**src/rtl/tx_shaper_pkg.sv**
```systemverilog
// Shared constants for the 4x oversampled RRC transmit pulse shaper:
// polyphase geometry, symbol codes and the 16-tap coefficient set.
package tx_shaper_pkg;

  localparam int unsigned OSR        = 4;
  localparam int unsigned SPAN       = 4;
  localparam int unsigned NTAPS      = OSR * SPAN;
  localparam int unsigned IDX_W      = $clog2(NTAPS);
  localparam int unsigned PHASE_W    = $clog2(OSR);
  localparam int unsigned SYM_W      = 2;
  localparam int unsigned PKG_COEF_W = 8;

  typedef logic signed [SYM_W-1:0]      sym_t;
  typedef logic signed [PKG_COEF_W-1:0] coef_t;

  localparam sym_t SYM_ZERO = 2'b00;
  localparam sym_t SYM_POS1 = 2'b01;
  localparam sym_t SYM_NEG1 = 2'b11;
  localparam sym_t SYM_NEG2 = 2'b10;

  // Root-raised-cosine, roll-off 0.35, symmetric, peak 127 at taps 7 and 8
  localparam coef_t COEF [NTAPS] = '{
    -8'sd2,  -8'sd6,  -8'sd8,  -8'sd2,
     8'sd14,  8'sd42,  8'sd84,  8'sd127,
     8'sd127, 8'sd84,  8'sd42,  8'sd14,
    -8'sd2,  -8'sd8,  -8'sd6,  -8'sd2
  };

endpackage

```
**src/rtl/tx_pulse_shaper_rail.sv**
```systemverilog
// One rail of the pulse shaper: 4-deep symbol delay line and polyphase
// multiply-accumulate, with a registered sample output.
module shaper_rail
  import tx_shaper_pkg::*;
#(
  parameter int unsigned COEF_W = 8,
  parameter int unsigned OUT_W  = 10
) (
  input  logic                     clk,
  input  logic                     rst_n,
  input  logic                     i_shift,
  input  logic [SYM_W-1:0]         i_sym,
  input  logic [PHASE_W-1:0]       i_phase,
  input  logic                     i_out_en,
  output logic signed [OUT_W-1:0]  o_shaped
);

  // Product of a coefficient and a 2-bit symbol plus growth for four taps
  localparam int unsigned ACC_W = COEF_W + SYM_W + 2;

  sym_t                    r_sym  [SPAN];
  logic signed [ACC_W-1:0] w_prod [SPAN];
  logic signed [ACC_W-1:0] w_acc;

  always_ff @(posedge clk or negedge rst_n) begin
    if (!rst_n) begin
      for (int k = 0; k < SPAN; k++) r_sym[k] <= '0;
    end else if (i_shift) begin
      r_sym[0] <= i_sym;
      for (int k = 1; k < SPAN; k++) r_sym[k] <= r_sym[k-1];
    end
  end

  // Tap k at phase p uses coefficient 4k+p, i.e. {k, p} as the index
  for (genvar k = 0; k < SPAN; k++) begin : g_tap
    logic [IDX_W-1:0] w_idx;
    assign w_idx     = {(IDX_W-PHASE_W)'(k), i_phase};
    assign w_prod[k] = ACC_W'(r_sym[k]) * ACC_W'(COEF[w_idx]);
  end

  always_comb begin
    w_acc = '0;
    for (int k = 0; k < SPAN; k++) w_acc = w_acc + w_prod[k];
  end

  always_ff @(posedge clk or negedge rst_n) begin
    if (!rst_n)        o_shaped <= '0;
    else if (i_out_en) o_shaped <= OUT_W'(w_acc);
  end

endmodule

```
**src/rtl/tx_pulse_shaper.sv**
```systemverilog
// 4x oversampling RRC pulse shaper for I/Q symbols with late-strobe detection.
// Optional SHAPER_FLUSH_EN: zero symbols are shifted in while stalled.
module tx_pulse_shaper
  import tx_shaper_pkg::*;
#(
  parameter int unsigned COEF_W = 8,
  parameter int unsigned OUT_W  = 10
) (
  input  logic                     clk_4megahz,
  input  logic                     rst_n,
  input  logic                     sym_en,
  input  logic [SYM_W-1:0]         diff_remapped_i,
  input  logic [SYM_W-1:0]         diff_remapped_q,
  output logic signed [OUT_W-1:0]  shaped_i,
  output logic signed [OUT_W-1:0]  shaped_q,
  output logic                     out_valid,
  output logic                     underrun
);

  localparam logic [PHASE_W-1:0] PHASE_LAST = PHASE_W'(OSR - 1);

  logic [PHASE_W-1:0] r_phase;
  logic               r_active;
  logic               w_late;
  logic               w_flush;
  logic               w_shift;
  logic [SYM_W-1:0]   w_sym_i;
  logic [SYM_W-1:0]   w_sym_q;

  // Phase 3 passed without a strobe; only meaningful once symbols have started
  assign w_late = r_active & ~sym_en & (r_phase == PHASE_LAST);

`ifdef SHAPER_FLUSH_EN
  localparam int unsigned FLUSH_W = $clog2(SPAN) + 1;

  logic [FLUSH_W-1:0] r_flush_cnt;

  assign w_flush = w_late & (r_flush_cnt < FLUSH_W'(SPAN));

  always_ff @(posedge clk_4megahz or negedge rst_n) begin
    if (!rst_n)       r_flush_cnt <= '0;
    else if (sym_en)  r_flush_cnt <= '0;
    else if (w_flush) r_flush_cnt <= r_flush_cnt + 1'b1;
  end
`else
  assign w_flush = 1'b0;
`endif

  assign w_shift = sym_en | w_flush;
  assign w_sym_i = sym_en ? diff_remapped_i : SYM_ZERO;
  assign w_sym_q = sym_en ? diff_remapped_q : SYM_ZERO;

  always_ff @(posedge clk_4megahz or negedge rst_n) begin
    if (!rst_n) begin
      r_phase   <= '0;
      r_active  <= 1'b0;
      out_valid <= 1'b0;
      underrun  <= 1'b0;
    end else begin
      if (sym_en) r_active <= 1'b1;
      out_valid <= out_valid | r_active;
      if (w_late) underrun <= 1'b1;
      // A strobe (early or on time) or a flush shift restarts the phase
      if (w_shift)
        r_phase <= '0;
      else if (r_active && (r_phase != PHASE_LAST))
        r_phase <= r_phase + 1'b1;
    end
  end

  shaper_rail #(
    .COEF_W (COEF_W),
    .OUT_W  (OUT_W)
  ) u_rail_i (
    .clk      (clk_4megahz),
    .rst_n    (rst_n),
    .i_shift  (w_shift),
    .i_sym    (w_sym_i),
    .i_phase  (r_phase),
    .i_out_en (r_active),
    .o_shaped (shaped_i)
  );

  shaper_rail #(
    .COEF_W (COEF_W),
    .OUT_W  (OUT_W)
  ) u_rail_q (
    .clk      (clk_4megahz),
    .rst_n    (rst_n),
    .i_shift  (w_shift),
    .i_sym    (w_sym_q),
    .i_phase  (r_phase),
    .i_out_en (r_active),
    .o_shaped (shaped_q)
  );

endmodule

```
**config.mk**
```make
export PLATFORM = asap7
export DESIGN_NAME = tx_pulse_shaper
export DESIGN_NICKNAME = d
export VERILOG_FILES = /design/src/rtl/tx_shaper_pkg.sv /design/src/rtl/tx_pulse_shaper_rail.sv /design/src/rtl/tx_pulse_shaper.sv
export SDC_FILE = /design/constraint.sdc
export NUM_CORES = 1
export LEC_CHECK = 0
export BUFFER_PORTS_ARGS = -buffer_cell BUFx2_ASAP7_75t_R
export CAP_MARGIN = 20
export CORE_MARGIN = 1
export CORE_UTILIZATION = 30
export CORNER = TC
export CTS_BUF_LIST = BUFx4_ASAP7_75t_R BUFx8_ASAP7_75t_R
export DETAILED_ROUTE_END_ITERATION = 8
export SLEW_MARGIN = 20
export SYNTH_ARGS = -nofsm -noshare
export SYNTH_HDL_FRONTEND = slang
export SYNTH_SLANG_ARGS = --single-unit
export TNS_END_PERCENT = 10
```
**constraint.sdc**
```tcl
# times in ps, capacitances in fF
create_clock -name clk_4megahz -period 1630 [get_ports clk_4megahz]
set_input_delay 81.5 -clock clk_4megahz [delete_from_list [all_inputs] [get_ports clk_4megahz]]
set_output_delay 81.5 -clock clk_4megahz [all_outputs]
set_load 0.5 [all_outputs]
```
==> results of run 1 <==
==> worst paths after layout <==
check	slack, ps	endpoint	start
min in group asynchronous	55	u_rail_i.r_sym[3]	rst_n
max in group asynchronous	1537	u_rail_q.o_shaped[4]	rst_n
hold reg to reg	53	out_valid	out_valid
setup reg to reg	881	u_rail_i.o_shaped[8]	r_phase[0]
setup / recovery	881	u_rail_i.o_shaped[8]	r_phase[0]
hold / removal	52	u_rail_q.r_sym[7]	diff_remapped_q[1]
==> cell families after synthesis <==
group,after synthesis
AO/OA/AOI/OAI,111
XOR/XNOR,59
adder cells (fa/ha/maj),67
buffers and inverters,134
flip-flops,41
other,1
AND/OR/NAND/NOR,152
==> power groups by stage <==
stage / clock network (mW) / registers (mW) / logic (mW)
3_5_place_dp: 0 / 0.0570 / 0.387
2_1_floorplan: 0 / 0.0537 / 0.362
6_report: 0.0172 / 0.0561 / 0.385
5_1_grt: 0.0185 / 0.0567 / 0.406
4_1_cts: 0.0177 / 0.0561 / 0.388
3_3_place_gp: 0 / 0.0570 / 0.385
==> per-stage QoR <==
stage | utilization [%] | cells
after global routing | 32.8 | 725
final | 32.8 | 725
after CTS | 32.8 | 725
after detailed placement | 32.5 | 717
after floorplan | - | 605
after global placement | 32.5 | 717
==> sequential cells by signal (all words and copies together), names as in the netlist <==
signal             flops
u_rail_i.r_sym         8
underrun               1
u_rail_q.r_sym         8
r_phase                2
out_valid              1
r_active               1
u_rail_i.o_shaped     10
u_rail_q.o_shaped     10
==> synthesized netlist by cell type, types with 8 or more instances <==
| master | count | area share [%] |
|---|---|---|
| OR3x1 | 19 | 2.4 |
| DFFASRHQNx1 | 41 | 22 |
| XNOR2x2 | 48 | 11 |
| AND3x1 | 9 | 1.1 |
| MAJx2 | 14 | 2.6 |
| OR2x2 | 12 | 1.5 |
| OA21x2 | 35 | 5.1 |
| AND2x2 | 43 | 5.3 |
| NAND2x1 | 33 | 4.1 |
| FAx1 | 53 | 15 |
| INVx1 | 100 | 6.2 |
| NOR2x1 | 28 | 3.5 |
| AO21x1 | 43 | 5.3 |
| XOR2x2 | 8 | 1.8 |
| BUFx2 | 26 | 2.7 |
| OA211x2 | 10 | 1.7 |
==> worst max-delay path: cells and delay by family, from the launching register on <==
family	cells	cell delay, ps
DFF	1	64
adders and majority gates	9	432
and+or+nand+nor	3	84
xor gates and xnor gates	1	13
buffers and inverters	3	119
AOI/OAI and AO/OA	1	19
==> per-layer routing <==
metal | up-vias | track usage [%] | wire length (um)
M7 | - | 0 | 0
M6 | 0 | 0 | 0
M5 | 0 | 0.993 | 15
M4 | 11 | 1.71 | 111
M3 | 198 | 9.27 | 550
M2 | 2583 | 13.5 | 553
M1 | 1707 | - | -
==> layout make-up <==
class / instances / area [um^2]
clock inverter: 3 / 0.204
tie: 41 / 1.79
clock buffer: 5 / 0.510
timing repair buffer: 30 / 2.22
inverter: 104 / 4.75
tap: 112 / 3.27
multi-input combinational: 389 / 47.5
sequential: 41 / 15.5
fill: 1126 / 155
==> summary.txt, run 1 <==
Floorplan
  – Die height: 17.3 um
  – Die area: 300 um^2
  – I/O Pins: 29
  – Initial Util: 30.4%
  – Row count: 56
  – Core Footprint: 231 um^2
  – Die X: 17.3 um

Clocking
  – Post-CTS Hold Fix Bufs: 0
  – Total CTS buffers: 5
  – CTS max path bufs: 2
  – TritonCTS clock tree: done
  – CTS H-tree lvls: 2
  – PostCTS Resize Cnt: 0
  – Worst-path clk slew: 29 ps
  – Clk Latency, worst-skew pair: 60 ps
  – Root Driver: BUFx4
  – Post-CTS Setup Bufs: 0
  – Sink count of the clock tree: 41

Routing
  – Vias per cell: 6.21
  – Routed wire length per instance: 1.70 um
  – DR pass1 iterations: 3
  – Initial drt markers: 182
  – Final ANT Viol Nets: 0
  – Total number of vias: 4499
  – DRC: 0
  – Post-Route WL: 1.23 mm

STA
  – Endpoints failing setup: 0
  – Final clock skew: 5.06 ps
  – Max-slew headroom: 37.1%
  – Fin crit period: 749 ps
  – Worst-margin pin slew: 201 ps
  – PnR worst setup slack: 881 ps
  – RSZ-0062 raised after global routing: no
  – Setup TNS Final: 0 ps
  – Fmax: 1340 MHz
  – Hold Slack: 51.6 ps
  – Fin. Hold Viols: 0
  – Tcrit/Tclk final: 46.0%
  – Slew Limit Fails: 0

Logic synthesis
  – Largest family of logic cells by synthesized area: simple AND/OR/NAND/NOR gates
  – Top_reg_cell synth: DFFASRHQNx1
  – Post-Synthesis Cells: 565
  – Yosys reg bits: 41
  – Post-Synthesis Cell Area: 70.3 um^2
  – Synth Warn #: 1
  – Syn Area/Cell: 0.124 um^2
  – Synthesized-area fraction occupied by adder cells: 18.0%
  – Simple-Gate Fraction of Synth Area: 19.4%
  – Unique masters post-synth: 39
  – Asr flop ratio synth: 100%
  – XOR/XNOR Fraction of Synth Area: 13.5%
  – Post-synthesis compound-gate area fraction: 16.7%
  – Seq/Total Area, Yosys: 22.1%

Power and ir drop
  – Net Sw Frac: 41.6%
  – Pwr Total: 0.458 mW
  – Sequential share of power: 12.2%
  – Pleak: 47.0 nW
  – Worst VDD drop: 2.41 mV
  – Psw: 0.190 mW
  – Combinational share of power: 84.0%
  – Clock power frac: 3.8%
  – Power Density: 6040 mW/mm^2
  – Cell Int Power: 0.267 mW

Outcome
  – Status: finished, final reports clean

Worst setup path
  – Setup crit end kind: register
  – Critical path required time: 1673 ps
  – CP arrival: 792 ps
  – Critical setup path kind: register to register
  – Critical Path Start Type: register
  – CP max stage delay: 84 ps
  – CP max-delay cell: FAx1
  – CP max FO: 21
  – R2r worst-path depth: 17
  – Cells along the critical path: INVx1, AND2x2, NOR2x2, NOR2x1, FAx1, FAx1, FAx1, INVx1, FAx1, INVx1, FAx1, MAJx2, MAJx2, MAJx2, MAJx2, XNOR2x1, AO21x1
  – Worst path most repeated cell: FAx1

Placed design
  – Routability-driven placement congestion ratio: 0.546
  – Buffers on Ports: 28
  – Post-place setup slack: 877 ps
  – DP HPWL: 949 um
  – DP Area: 75.1 um^2

Layout
  – Commonest non-fill, non-tap cell in the layout: INVx1
  – Layout Nets: 672
  – Share of layout cells above drive strength 1: 35.9%
  – Antenna cell count: 0
  – Area grow syn2layout: 7.78%
  – Most frequent cells in the layout: INVx1, FAx1, XNOR2x2, AND2x2, AO21x1
  – Fin area: 75.8 um^2

Worst hold path
  – Worst Hold Class: input port to register
  – Hold path cells: 3

GRT
  – Vias in the first global route: 4193
  – GRT Residual Overflow: 0
  – Largest net degree at the start of global routing: 42
  – GRT Total Usage: 5.18%
  – First-pass GRT wire length: 2.05 mm

Run
  – Max Cap Viol: 0
No activity file was read; power rests on OpenSTA's default activity.
==> run 2: changes to the inputs <==
--- a/config.mk
+++ b/config.mk
@@ -5,6 +5,7 @@
 export SDC_FILE = /design/constraint.sdc
 export NUM_CORES = 1
 export LEC_CHECK = 0
+export ABC_AREA = 1
 export BUFFER_PORTS_ARGS = -buffer_cell BUFx2_ASAP7_75t_R
 export CAP_MARGIN = 20
 export CORE_MARGIN = 1
==> constraint.sdc (replaced) <==
# times in ps, capacitances in fF
create_clock -name clk_4megahz -period 650 [get_ports clk_4megahz]
set_input_delay 32.5 -clock clk_4megahz [delete_from_list [all_inputs] [get_ports clk_4megahz]]
set_output_delay 32.5 -clock clk_4megahz [all_outputs]
set_load 0.5 [all_outputs]
==> run 2 against run 1 <==
Register-to-register slack lost 850 ps. Via count shrank 0.11%. Highest routed layer unchanged. Non-clock buffer count grew 43. Hold slack lost 49 ps.
==> summary.txt, run 2 <==
Outcome
  – Status: finished, final reports clean

Placed design
  – DP HPWL: 992 um (+4.5%)
  – Buffers on Ports: 28 (unchanged)
  – Post-Place Cells: 760 (+6.0%)
  – DP Area: 77.6 um^2 (+3.4%)
  – Routability-driven placement congestion ratio: 0.543 (-0.57%)

Layout
  – Share of layout cells above drive strength 1: 26.5% (-9.4 points)
  – Top Registers: u_rail_i.o_shaped: 10 flops, u_rail_q.o_shaped: 10 flops
  – Area grow syn2layout: 13.2%
  – Commonest non-fill, non-tap cell in the layout: INVx1
  – Layout Nets: 735 (+9.4%)
  – Most frequent cells in the layout: INVx1, NOR2x1, AO21x1, FAx1, NAND2x1
  – Fin cells: 788 (+8.7%)
  – Fin area: 80.3 um^2 (+6.0%)
  – Antenna cell count: 0 (unchanged)

Routing
  – Post-Route WL: 1.17 mm (-4.9%)
  – DRC: 0 (unchanged)
  – Routed wire length per instance: 1.49 um (-12%)
  – M3 Wirelength: 552 um (+0.36%)
  – M4 WL post-DR: 102 um (-8.1%)
  – Vias per cell: 5.70 (-8.1%)
  – Initial drt markers: 100 (-45%)
  – Wire length on M2: 495 um (-10%)
  – Final ANT Viol Nets: 0 (unchanged)
  – DR pass1 iterations: 2 (-1)
  – Total number of vias: 4494 (-0.11%)

Worst hold path
  – Worst Hold Class: input port to asynchronous set/reset pin

STA
  – Fin. Hold Viols: 0 (unchanged)
  – Final clock skew: 4.16 ps (-0.898 ps)
  – Endpoints failing setup: 0 (unchanged)
  – Worst-margin pin slew: 186 ps (-15.7 ps)
  – Slew Limit Fails: 0 (unchanged)
  – Fin crit period: 623 ps (-126 ps)
  – Max-slew headroom: 42.0% (+4.9 points)
  – Tcrit/Tclk final: 95.8% (+50 points)
  – Fmax: 1610 MHz (+20%)

Logic synthesis
  – Post-Synthesis Cell Area: 71.0 um^2 (+0.91%)
  – Seq/Total Area, Yosys: 21.9% (-0.20 points)
  – Syn Area/Cell: 0.122 um^2 (-1.9%)
  – Unique masters post-synth: 36 (-7.7%)
  – Top_reg_cell synth: DFFASRHQNx1
  – Synth Warn #: 1 (unchanged)
  – Asr flop ratio synth: 100% (unchanged)
  – Most frequent cell after synthesis: INVx1
  – Post-synth top area share: 21.9% (-0.20 points)
  – Yosys reg bits: 41 (unchanged)
  – Post-synth top cells: INVx1, NOR2x1, AO21x1
  – Main area contributors after synthesis: DFFASRHQNx1, FAx1, NOR2x1, XOR2x2, AO21x1
  – Largest area contributor in the synthesized netlist: DFFASRHQNx1
  – Post-Synthesis Cells: 581 (+2.8%)

GRT
  – Layer with the highest usage: M2
  – M3 Resource Use GR: 9.62% (+0.34 points)
  – M2 GRT Util: 12.5% (-1.0 points)
  – Largest net degree at the start of global routing: 42 (unchanged)
  – M4 GRT Util: 1.44% (-0.27 points)
  – Vias in the first global route: 4341 (+3.5%)
  – GRT Total Usage: 5.05% (-0.13 points)
  – First-pass GRT wire length: 2.02 mm (-1.3%)
  – GRT Residual Overflow: 0 (unchanged)

Power and ir drop
  – Power Density: 11400 mW/mm^2 (+88%)
  – Worst VDD drop: 4.19 mV (+74%)
  – Pwr Total: 0.914 mW (+100%)
  – Pleak: 52.8 nW (+12%)

Worst setup path
  – Top Family by Delay on Critical Path: adder cells
  – Critical Path Start Type: register
  – CP max-delay cell: DFFASRHQNx1
  – Setup crit end kind: register
  – Setup slack, reg-to-reg: 27 ps (-854 ps)
  – CP Buf/Inv Count: 5 (+2)
  – Crit Reg-Reg Endpoint: u_rail_q.o_shaped[7]
  – R2R Path Start: r_phase[0]
  – Critical path required time: 689 ps (-983 ps)
  – Cells along the critical path: INVx3, BUFx3, AO21x2, FAx1, BUFx3, XNOR2x1, FAx1, INVx1, FAx1, AND2x2, FAx1, BUFx3, NOR2x1, NOR2x1, OAI21x1, AOI21x1, XOR2x2, AOI21x1
  – Critical setup path kind: register to register
  – R2r worst-path depth: 18 (+1)
  – Stages on the worst setup path: 18 (+1)
  – CP max FO: 9 (-57%)
  – Worst path most repeated cell: FAx1
  – CP arrival: 662 ps (-130 ps)
  – CP max stage delay: 72 ps (-12 ps)

Floorplan
  – I/O Pins: 29 (unchanged)
  – Die X: 17.4 um (+0.40%)
  – Initial Util: 30.6% (+0.17 points)
  – Row count: 56 (unchanged)
  – Core Footprint: 232 um^2 (+0.35%)
  – Die height: 17.4 um (+0.40%)
  – Die area: 302 um^2 (+0.80%)

Clocking
  – Sink count of the clock tree: 41 (unchanged)
  – TritonCTS clock tree: done
  – CTS max path bufs: 2 (unchanged)
  – Root Driver: BUFx4
  – Worst-path clk slew: 25 ps (-3 ps)
  – Clk Latency, worst-skew pair: 59 ps (about the same)
  – Total CTS buffers: 5 (unchanged)
  – CTS H-tree lvls: 2 (unchanged)

Run
  – Max Cap Viol: 0 (unchanged)
run 2: layout make-up:
type	count	area [um^2]
clock buffers	7	0.787
clock inverters	1	0.0729
fillers	1174	152
inverters	122	5.61
multi-input cells	391	47.2
flip-flops and latches	41	15.5
well taps	112	3.27
tie cells	41	1.79
repair buffers	73	6.09
run 2: logic make-up (layout without fill, tap and decap cells):
kind of cell             after synthesis  count (layout)  synth area share [%]
AND/OR/NAND/NOR                      162             162                  20.9
flip-flops                            41              41                  21.9
XOR/XNOR                              55              55                  12.6
buffers and inverters                148             203                  11.6
other                                  1              41                0.0616
adder cells (fa/ha/maj)               58              58                  16.2
AO/OA/AOI/OAI                        116             116                  16.8
run 2: power breakdown:
group          internal [mW]  leakage (nW)  switching (mW)
Combinational          0.364          44.5           0.378
Clock                 0.0224          1.03          0.0251
Sequential             0.109          7.19          0.0160
Total                  0.495          52.8           0.419
run 2: worst register-to-register path: stages (launching register included):
cell and delay, ps:
DFFASRHQNx1 72, INVx3 22, BUFx3 31, AO21x2 35, FAx1 58, BUFx3 28, XNOR2x1 24, FAx1 54
INVx1 21, FAx1 53, AND2x2 35, FAx1 36, BUFx3 29, NOR2x1 11, NOR2x1 14, OAI21x1 14
AOI21x1 21, XOR2x2 32, AOI21x1 12
run 2: how the worst max path moves through the flow:
stage	start	to	slack (ps)
floorplan	r_phase[0]	u_rail_i.o_shaped[6]	2
global placement	r_phase[1]	u_rail_i.o_shaped[6]	-13
detailed placement	r_phase[1]	u_rail_i.o_shaped[6]	-22
CTS	r_phase[1]	u_rail_q.o_shaped[6]	-0.2
global route	r_phase[0]	u_rail_i.o_shaped[6]	-1
finish	r_phase[0]	u_rail_q.o_shaped[7]	27
run 2: timing repair:
action	in CTS	in global routing
endpoints found under the hold margin	4	0
pin swaps	1	18
setup endpoints to repair	3	6
resized for setup	0	4
setup buffers	1	15
hold buffers	4	0
run 2: stage by stage:
step | TNS (ps) | hold slack [ps] | setup slack (ps) | util, %
after CTS | -0.163 | 4.98 | -0.163 | 34.0
after detailed placement | -36.8 | 54.2 | -22.3 | 33.5
after global placement | -12.8 | 53.9 | -12.8 | 33.5
final | 0 | 2.83 | 27.1 | 34.6
after global routing | -0.973 | 4.76 | -0.973 | 34.6
after floorplan | 0 | 11.3 | 1.92 | -
run 2: per-layer routing:
layer	vias up	part of all wire [%]
M4	11	8.7
M7	-	0
M3	185	47
M5	0	1.6
M2	2524	42
M6	0	0
M1	1774	-
==> run 3: changes to the inputs <==
==> constraint.sdc (replaced) <==
# times in ps, capacitances in fF
create_clock -name clk_4megahz -period 805 [get_ports clk_4megahz]
set_input_delay 40.25 -clock clk_4megahz [delete_from_list [all_inputs] [get_ports clk_4megahz]]
set_output_delay 40.25 -clock clk_4megahz [all_outputs]
set_load 0.5 [all_outputs]
==> run 3 against run 2 <==
Utilization down 1.5 points. Register-to-register slack better by 75 ps. Power down 24%. Cell area down 4.3%. Setup slack better by 75 ps. Sequential power down 17%. Wire length down 2.1%. Hold slack better by 7.5 ps. Clock power down 25%. Critical path type unchanged. Critical endpoint is now u_rail_i.o_shaped[6]. Highest routed layer unchanged.
==> summary.txt, run 3 (same netlist as run 2, synthesis figures left out) <==
Layout
  – Fin cells: 752 (-4.6%)
  – Fin area: 76.8 um^2 (-4.3%)
  – Area occupied by multi-input gates: 47.1 um^2 (about the same)
  – Sequential Area: 15.5 um^2 (unchanged)
  – Commonest non-fill, non-tap cell in the layout: INVx1
  – Top Registers: u_rail_i.o_shaped: 10 flops, u_rail_q.o_shaped: 10 flops
  – Share of layout cells above drive strength 1: 22.2% (-4.3 points)
  – Most frequent cells in the layout: INVx1, NOR2x1, AO21x1, FAx1, NAND2x1
  – Core Util, Final: 33.1% (-1.5 points)
  – Area grow syn2layout: 8.28%
  – Antenna cell count: 0 (unchanged)
  – Filler cells: 1149 (-2.1%)
  – Layout Nets: 699 (-4.9%)

STA
  – Endpoints failing setup: 0 (unchanged)
  – PnR worst setup slack: 103 ps (+75.4 ps)
  – Max-slew headroom: 42.7% (+0.71 points)
  – Worst-margin pin slew: 183 ps (-2.26 ps)
  – Slew Limit Fails: 0 (unchanged)
  – Fin. Hold Viols: 0 (unchanged)
  – RSZ-0062 raised after global routing: no
  – Fmax: 1420 MHz (-11%)
  – Tcrit/Tclk final: 87.3% (-8.6 points)
  – Final clock skew: 3.86 ps (-0.302 ps)
  – Fin crit period: 702 ps (+79.6 ps)
  – Hold Slack: 10.3 ps (+7.46 ps)
  – Setup TNS Final: 0 ps (unchanged)

Routing
  – Final ANT Viol Nets: 0 (unchanged)
  – Post-Route WL: 1.15 mm (-2.1%)
  – Routed wire length per instance: 1.52 um (+2.6%)
  – Total number of vias: 4402 (-2.0%)
  – DRC: 0 (unchanged)
  – DR pass1 iterations: 4 (+2)
  – Initial drt markers: 106 (+6.0%)
  – Vias per cell: 5.85 (+2.6%)

Worst setup path
  – CP arrival: 743 ps (+81 ps)
  – Top Family by Delay on Critical Path: adder cells
  – Crit Reg-Reg Endpoint: u_rail_i.o_shaped[6]
  – CP max FO: 16 (+7)
  – CP max-delay cell: FAx1
  – Worst path most repeated cell: FAx1
  – Critical Path Start Type: register
  – R2r worst-path depth: 18 (unchanged)
  – Critical path required time: 845 ps (+156 ps)
  – CP startpoint: r_phase[0]
  – CP Capture Point: u_rail_i.o_shaped[6]
  – Setup crit end kind: register
  – Stages on the worst setup path: 18 (unchanged)
  – Cells along the critical path: INVx2, NOR2x2, NOR2x1, FAx1, XOR2x2, FAx1, INVx1, FAx1, AND2x2, FAx1, INVx1, FAx1, INVx1, NAND3x1, INVx1, NOR2x1, XOR2x2, OAI21x1
  – CP Buf/Inv Count: 5 (unchanged)
  – CP max stage delay: 77 ps (+5 ps)
  – R2R Path Start: r_phase[0]
  – Setup slack, reg-to-reg: 103 ps (+75 ps)
  – Critical setup path kind: register to register

Power and ir drop
  – Power Density: 9040 mW/mm^2 (-21%)
  – Pleak: 48.0 nW (-8.9%)
  – Pwr Total: 0.694 mW (-24%)
  – Worst VDD drop: 3.01 mV (-28%)

Placed design
  – DP Area: 75.8 um^2 (-2.3%)
  – Post-place setup slack: 101 ps (+123 ps)
  – Routability-driven placement congestion ratio: 0.552 (+1.7%)
  – DP HPWL: 948 um (-4.4%)
  – Post-Place Cells: 740 (-2.6%)
  – Buffers on Ports: 28 (unchanged)

Run
  – Max Cap Viol: 0 (unchanged)

GRT
  – GRT Total Usage: 4.90% (-0.15 points)
  – Largest net degree at the start of global routing: 42 (unchanged)
  – First-pass GRT wire length: 1.96 mm (-3.1%)
  – GRT Residual Overflow: 0 (unchanged)
  – Vias in the first global route: 4171 (-3.9%)

Clocking
  – Clk Latency, worst-skew pair: 59 ps (about the same)
  – Total CTS buffers: 5 (unchanged)
  – CTS H-tree lvls: 2 (unchanged)
  – Root Driver: BUFx4
  – Worst-path clk slew: 25 ps (about the same)
  – TritonCTS clock tree: done
  – Sink count of the clock tree: 41 (unchanged)
  – CTS max path bufs: 2 (unchanged)

Floorplan
  – Initial Util: 30.6% (unchanged)
  – Core Footprint: 232 um^2 (unchanged)
  – I/O Pins: 29 (unchanged)
  – Die area: 302 um^2 (unchanged)
  – Die height: 17.4 um (unchanged)
  – Row count: 56 (unchanged)
  – Die X: 17.4 um (unchanged)

Worst hold path
  – Worst Hold Class: input port to asynchronous set/reset pin

Outcome
  – Status: finished, final reports clean
-- run 3: cell count changes in the layout (fill, tap and decap cells not counted), sizes merged --
cell | previous run | this run
INV | 123 | 124
BUF | 80 | 43
-- run 3: worst min-delay path by stage --
| stage | start | end | slack [ps] | cells past startpoint |
|---|---|---|---|---|
| final | rst_n | u_rail_i.o_shaped[8] | 10 | 1 |
| after global routing | diff_remapped_i[1] | u_rail_i.r_sym[7] | 11 | 3 |
| after CTS | diff_remapped_i[0] | u_rail_i.r_sym[6] | 13 | 3 |
| after detailed placement | out_valid | out_valid | 54 | 1 |
| after global placement | out_valid | out_valid | 54 | 1 |
| after floorplan | rst_n | out_valid | 19 | 0 |
-- run 3: layout make-up --
type                            instances  area share, %
Tap cell                              112           4.25
Clock buffer                            6          0.797
Tie cell                               41           2.33
Inverter                              122           7.29
Timing Repair Buffer                   37           3.61
Multi-Input combinational cell        391           61.3
Sequential cell                        41           20.2
Clock inverter                          2          0.152
-- run 3: layer usage --
metal,share of wire (%),GRT usage [%],up-vias,wire length (um)
M4,8.1,1.50,12,93
M7,0,0,-,0
M3,46,9.12,176,530
M6,0,0,0,0
M5,1.6,1.10,0,18
M1,-,-,1698,-
M2,44,12.3,2516,504
-- run 3: power breakdown --
group	internal [mW]	switching, mW
registers	0.0882	0.0156
clock network	0.0141	0.0214
logic	0.261	0.294
total	0.363	0.331
-- run 3: worst reg2reg max path: stages, from the launching register on --
cell and delay [ps]:
DFFASRHQNx1 68, INVx2 40, NOR2x2 47, NOR2x1 31
FAx1 77, XOR2x2 53, FAx1 47, INVx1 20
FAx1 62, AND2x2 38, FAx1 41, INVx1 24
FAx1 25, INVx1 24, NAND3x1 25, INVx1 13
NOR2x1 12, XOR2x2 28, OAI21x1 11
-- run 3: timing repair --
| item | in CTS | in global routing |
|---|---|---|
| setup endpoints to repair | 0 | 0 |
| hold buffers | 4 | 0 |
| setup buffers | 0 | 0 |
| resized for setup | 0 | 0 |
| hold endpoints to repair | 4 | 0 |
